$ cat config.mk
export PLATFORM = ihp-sg13g2
export DESIGN_NAME = network_input_loader
export DESIGN_NICKNAME = d
export VERILOG_FILES = /design/src/rtl/network_input_loader.sv
export SDC_FILE = /design/constraint.sdc
export NUM_CORES = 1
export LEC_CHECK = 0
export BUFFER_PORTS_ARGS = -buffer_cell sg13g2_buf_1
export CORE_MARGIN = 20
export CORE_UTILIZATION = 40
export DETAILED_ROUTE_END_ITERATION = 10
export SLEW_MARGIN = 20
export SYNTH_ARGS = -nofsm -noshare
export SYNTH_HDL_FRONTEND = slang
export SYNTH_SLANG_ARGS = --single-unit
export TNS_END_PERCENT = 50
$ cat constraint.sdc
create_clock -name clk -period 1.3 [get_ports clk]
set_clock_uncertainty 0.1 [all_clocks]
set_input_delay 0.13 -clock clk [delete_from_list [all_inputs] [get_ports clk]]
set_output_delay 0.13 -clock clk [all_outputs]
set_load 0.03 [all_outputs]
$ cat src/rtl/network_input_loader.sv
// Assembles 9 serial fixed-point samples into a registered frame for the Network, pulses start,
// then holds the frame until the Network signals end (or the wait times out).
module network_input_loader #(
  parameter int DATA_W     = 16,
  parameter int FRAC_SHIFT = 16,
  parameter int TIMEOUT    = 4096,
  parameter int CNT_W      = 16
) (
  input  logic                     clk,
  input  logic                     rst_n,
  input  logic                     s_valid,
  output logic                     s_ready,
  input  logic [DATA_W-1:0]        s_data,
  input  logic                     s_last,
  output logic                     start,
  output logic signed [32:0]       input_0,
  output logic signed [32:0]       input_1,
  output logic signed [32:0]       input_2,
  output logic signed [32:0]       input_3,
  output logic signed [32:0]       input_4,
  output logic signed [32:0]       input_5,
  output logic signed [32:0]       input_6,
  output logic signed [32:0]       input_7,
  output logic signed [32:0]       input_8,
  input  logic                     net_end,
  output logic                     done,
  output logic                     frame_err,
  output logic                     timeout,
  output logic                     busy,
  output logic [CNT_W-1:0]         frame_cnt
);

  localparam int TW = (TIMEOUT > 2) ? $clog2(TIMEOUT) : 1;

  typedef enum logic [2:0] {IDLE, FILL, SYNC, LAUNCH, WAIT} state_t;

  state_t                state, state_nx;
  logic [3:0]            idx, idx_nx;
  logic [TW-1:0]         timer, timer_nx;
  logic                  net_prev;
  logic                  beat, net_rise, expire;
  logic                  store, load, done_nx, err_nx, tmo_nx;
  logic signed [32:0]    conv;
  logic signed [32:0]    shadow [0:7];
  logic signed [32:0]    frame  [0:8];

  assign beat     = s_valid && s_ready;
  assign net_rise = net_end && !net_prev;
  assign expire   = (timer == TW'(TIMEOUT - 1));
  assign conv     = 33'(signed'(s_data)) <<< FRAC_SHIFT;

  always_comb begin
    state_nx = state;
    idx_nx   = idx;
    timer_nx = timer;
    store    = 1'b0;
    load     = 1'b0;
    done_nx  = 1'b0;
    err_nx   = 1'b0;
    tmo_nx   = 1'b0;
    case (state)
      IDLE: begin
        state_nx = FILL;
        idx_nx   = 4'd0;
      end
      FILL: begin
        if (beat) begin
          if (idx != 4'd8) begin
            if (s_last) begin
              err_nx = 1'b1;
              idx_nx = 4'd0;
            end else begin
              store  = 1'b1;
              idx_nx = idx + 4'd1;
            end
          end else if (s_last) begin
            // The 9th sample bypasses the shadow so the frame appears one cycle after its beat.
            load     = 1'b1;
            state_nx = LAUNCH;
          end else begin
            err_nx   = 1'b1;
            state_nx = SYNC;
          end
        end
      end
      SYNC: begin
        if (beat && s_last) begin
          idx_nx   = 4'd0;
          state_nx = FILL;
        end
      end
      LAUNCH: begin
        timer_nx = '0;
        state_nx = WAIT;
      end
      WAIT: begin
        if (net_rise) begin
          done_nx  = 1'b1;
          idx_nx   = 4'd0;
          state_nx = FILL;
        end else if (expire) begin
          tmo_nx   = 1'b1;
          idx_nx   = 4'd0;
          state_nx = FILL;
        end else begin
          timer_nx = timer + TW'(1);
        end
      end
      default: state_nx = IDLE;
    endcase
  end

  always_ff @(posedge clk) begin
    if (!rst_n) begin
      state     <= IDLE;
      idx       <= 4'd0;
      timer     <= '0;
      net_prev  <= 1'b0;
      s_ready   <= 1'b0;
      start     <= 1'b0;
      busy      <= 1'b0;
      done      <= 1'b0;
      frame_err <= 1'b0;
      timeout   <= 1'b0;
      frame_cnt <= '0;
      for (int k = 0; k < 8; k++) shadow[k] <= '0;
      for (int k = 0; k < 9; k++) frame[k] <= '0;
    end else begin
      state     <= state_nx;
      idx       <= idx_nx;
      timer     <= timer_nx;
      net_prev  <= net_end;
      s_ready   <= (state_nx == FILL) || (state_nx == SYNC);
      start     <= (state_nx == LAUNCH);
      busy      <= (state_nx == LAUNCH) || (state_nx == WAIT);
      done      <= done_nx;
      frame_err <= err_nx;
      timeout   <= tmo_nx;
      if (done_nx) frame_cnt <= frame_cnt + CNT_W'(1);
      if (store) shadow[idx[2:0]] <= conv;
      if (load) begin
        for (int k = 0; k < 8; k++) frame[k] <= shadow[k];
        frame[8] <= conv;
      end
    end
  end

  assign input_0 = frame[0];
  assign input_1 = frame[1];
  assign input_2 = frame[2];
  assign input_3 = frame[3];
  assign input_4 = frame[4];
  assign input_5 = frame[5];
  assign input_6 = frame[6];
  assign input_7 = frame[7];
  assign input_8 = frame[8];

endmodule
==> flow_metrics.env <==
export IMPL_hold_class="in -> reg"
export IMPL_portBuffers=195
export IMPL_wl_metal2_um=30100
export IMPL_synth_top_area_frac=0.577
export IMPL_syn_cell_area_mm2=0.0267
export IMPL_syn_area_per_cell_um2=18.4
export IMPL_drv_cap=0
export IMPL_yosys_most_used_dff="dfrbpq_1"
export IMPL_cp_slowest_cell="nand4_1"
export IMPL_route_metal3_wl_um=26400
export IMPL_clk_insertion_delay_late_ns=0.31
export IMPL_p_int_mw=18.3
export IMPL_dr_pass1_iters=4
export IMPL_hold_viol_final=0
export IMPL_grt_pass1_vias=11300
export IMPL_synthTopCellsByArea="dfrbpq_1 (58%), mux2_1 (10%), nand2_1 (7.0%), buf_1 (6.0%), and2_1 (5.2%)"
export IMPL_yosysSeqAreaShare=0.577
export IMPL_slowest_delay_ns=0.20
export IMPL_period_minus_slack_ns=1.48
export IMPL_setup_ws_ns=-0.177
export IMPL_clkPwrFrac=0.363
export IMPL_max_freq_mhz=677
export IMPL_start_kind="flop"
export IMPL_place_area_mm2=0.0318
export IMPL_path_clk_slew_ns=0.03
export IMPL_layout_drive_gt1_share=0.146
export IMPL_grt_use_total=0.0816
export IMPL_power_switching_mw=3.46
export IMPL_cts_tree="built"
export IMPL_clockBufferDepth=3
export IMPL_netlist_instances=1447
export IMPL_cts_max_level=3
export IMPL_slew_viol_final=0
export IMPL_gp_congestion=0.577
export IMPL_num_io_pins=340
export IMPL_p_per_area_mw_per_mm2=600
export IMPL_setup_viol=277
export IMPL_grt_overflow=0
export IMPL_final_area_mm2=0.0363
export IMPL_final_nets=2177
export IMPL_synth_area_leader_cell="dfrbpq_1"
export IMPL_antenna_found_initial=0
export IMPL_avgRoutedWirePerCell_um=26.4
export IMPL_total_power_mw=21.8
export IMPL_num_rows=67
export IMPL_postRouteAntennaNets=0
export IMPL_status="finished with violations"
export IMPL_tns_ns=-27.53
export IMPL_worstPathCellList="nor2b_2 -> nand4_1 -> buf_4 -> buf_8 -> nor4_2 -> buf_8 -> buf_16 -> buf_16 -> nand2_2 -> o21ai_1"
export IMPL_grt_pass1_wl_um=83900
export IMPL_critPathRequiredTime_ns=1.37
export IMPL_drv_fanout=0
export IMPL_start_util=0.409
export IMPL_pwr_share_seq=0.603
export IMPL_n_tap_cell=0
export IMPL_p_leak_nw=2080
export IMPL_cp_max_fo=8
export IMPL_drc=0
export IMPL_combinationalPowerShare=0.035
export IMPL_synthToLayoutAreaGrowth_pct=36.1
export IMPL_switching_share=0.159
export IMPL_vias_per_cell=4.85
export IMPL_final_cell_mix="buf_1 (316), tiehi (314), dfrbpq_1 (306), nand2_1 (176), and2_1 (152)"
export IMPL_cts_sinks=314
export IMPL_hold_slack_ns=0.0227
export IMPL_layout_commonest_cell="buf_1"
export IMPL_utilization=0.556
export IMPL_irDropWorstVdd_v=0.0183
export IMPL_fill_cells=3412
export IMPL_drt_wl_total_um=57000
export IMPL_yosys_warnings=1
export IMPL_drt_iter0_drc=455
export IMPL_synth_cell_types=37
export IMPL_wl_metal4_um=504
export IMPL_fp_dieW_um=298
export IMPL_diodes=0
export IMPL_max_slew_margin=0.818
export IMPL_grt_max_degree=9
export IMPL_worst_ep_arrival_time_ns=1.55
export IMPL_endpoint_kind="flop"
export IMPL_violations="setup timing"
export IMPL_cts_root_buffer="buf_8"
export IMPL_vias=10400
export IMPL_worst_pin_slew_ns=0.457
export IMPL_fp_dieH_um=298
export IMPL_cts_made_buffers=49
export IMPL_hpwl_um=44100
export IMPL_design_core_area_mm2=0.0653
export IMPL_finalCritPeriodShare=1.14
export IMPL_synth_seq_cells=314
export IMPL_worstSetupPathType="reg -> reg"
export IMPL_die_area_mm2=0.0889
export IMPL_rsz0062_at_grt="true"
-- cell type report --
class	count	area, um2	area share
Clock buffer	50	2070	0.0571
Inverter	12	78.0	0.00215
Multi-Input combinational cell	855	9250	0.255
Sequential cell	314	15400	0.424
Tie cell	458	3320	0.0916
Timing Repair Buffer	466	6180	0.170
-- logic make-up (layout without fill, tap and decap cells) --
family	count (synthesis)	in the layout	share of synthesized area
buffers and inverters	276	528	0.0884
AO/OA/AOI/OAI	164	164	0.0571
flip-flops	314	314	0.577
XOR/XNOR	16	16	0.00871
AND/OR/NAND/NOR	526	526	0.167
other	2	458	0.000544
multiplexers	149	149	0.101
-- power by group through the flow --
stage | logic, mW | registers [mW] | clock network, mW
finish | 0.757 | 13.1 | 7.89
global route | 0.838 | 13.1 | 8.31
floorplan | 0.570 | 13.2 | 0
CTS | 0.702 | 13.1 | 7.96
global placement | 0.663 | 13.2 | 0
detailed placement | 0.666 | 13.2 | 0
-- repair_timing --
item / CTS / global route
hold endpoints to repair: 12 / 0
resized for setup: 130 / 95
endpoints found under the setup margin: 277 / 300
pin swaps: 18 / 19
setup buffers: 15 / 19
hold buffers: 8 / 0
-- cell usage after synthesis, types with 2 or more instances --
cell / n
dfrbpq_1: 314
nand2_1: 258
buf_1: 220
and2_1: 153
mux2_1: 149
o21ai_1: 138
nor2_1: 30
nand3_1: 19
a21oi_1: 18
buf_4: 17
buf_8: 14
nand2_2: 14
buf_2: 13
nand4_1: 13
inv_1: 11
xor2_1: 10
xnor2_1: 6
and4_1: 5
or3_1: 5
nand2b_1: 4
nor3_1: 4
nor3_2: 4
nor4_2: 4
a21o_1: 3
a221oi_1: 3
and3_1: 3
nand3b_1: 3
nor4_1: 2
or2_1: 2
-- critical path: cells and delay by family (launching register included) --
kind,cells,cell delay (ns)
compound gates,1,0.05
flops,1,0.18
simple gates,4,0.49
buf+inv,5,0.52
-- layer usage --
metal | vias to the layer above | part of all wire | GRT usage
Metal1 | 5804 | - | -
Metal2 | 4555 | 0.53 | 0.191
Metal3 | 82 | 0.46 | 0.140
Metal4 | 0 | 0.0088 | 0
Metal5 | - | 0 | 0
-- final timing paths --
kind                startpoint            to  slack [ns]  depth (start not counted)
setup / recovery      state[0]  shadow[4][0]       -0.18                         10
hold / removal       s_data[8]  shadow[4][8]        0.02                          3
setup reg to reg      state[0]  shadow[4][0]       -0.18                         10
hold reg to reg   shadow[4][7]  shadow[4][7]        0.19                          2
-- state kept, by name (all words and copies together) (netlist names) --
signal	flops
frame	144
shadow	128
frame_cnt	16
timer	12
idx	4
state	3
busy	1
done	1
frame_err	1
net_prev	1
s_ready	1
start	1
timeout	1
-- stage by stage --
| stage | instances | worst slack, ns |
|---|---|---|
| after detailed placement | 2064 | -0.339 |
| after CTS | 2137 | -0.187 |
| final | 2155 | -0.177 |
| after global routing | 2155 | -0.283 |
| after global placement | 2063 | -0.130 |
| after floorplan | 1903 | -0.109 |
Note: power is estimated with default switching activity, not from simulation.
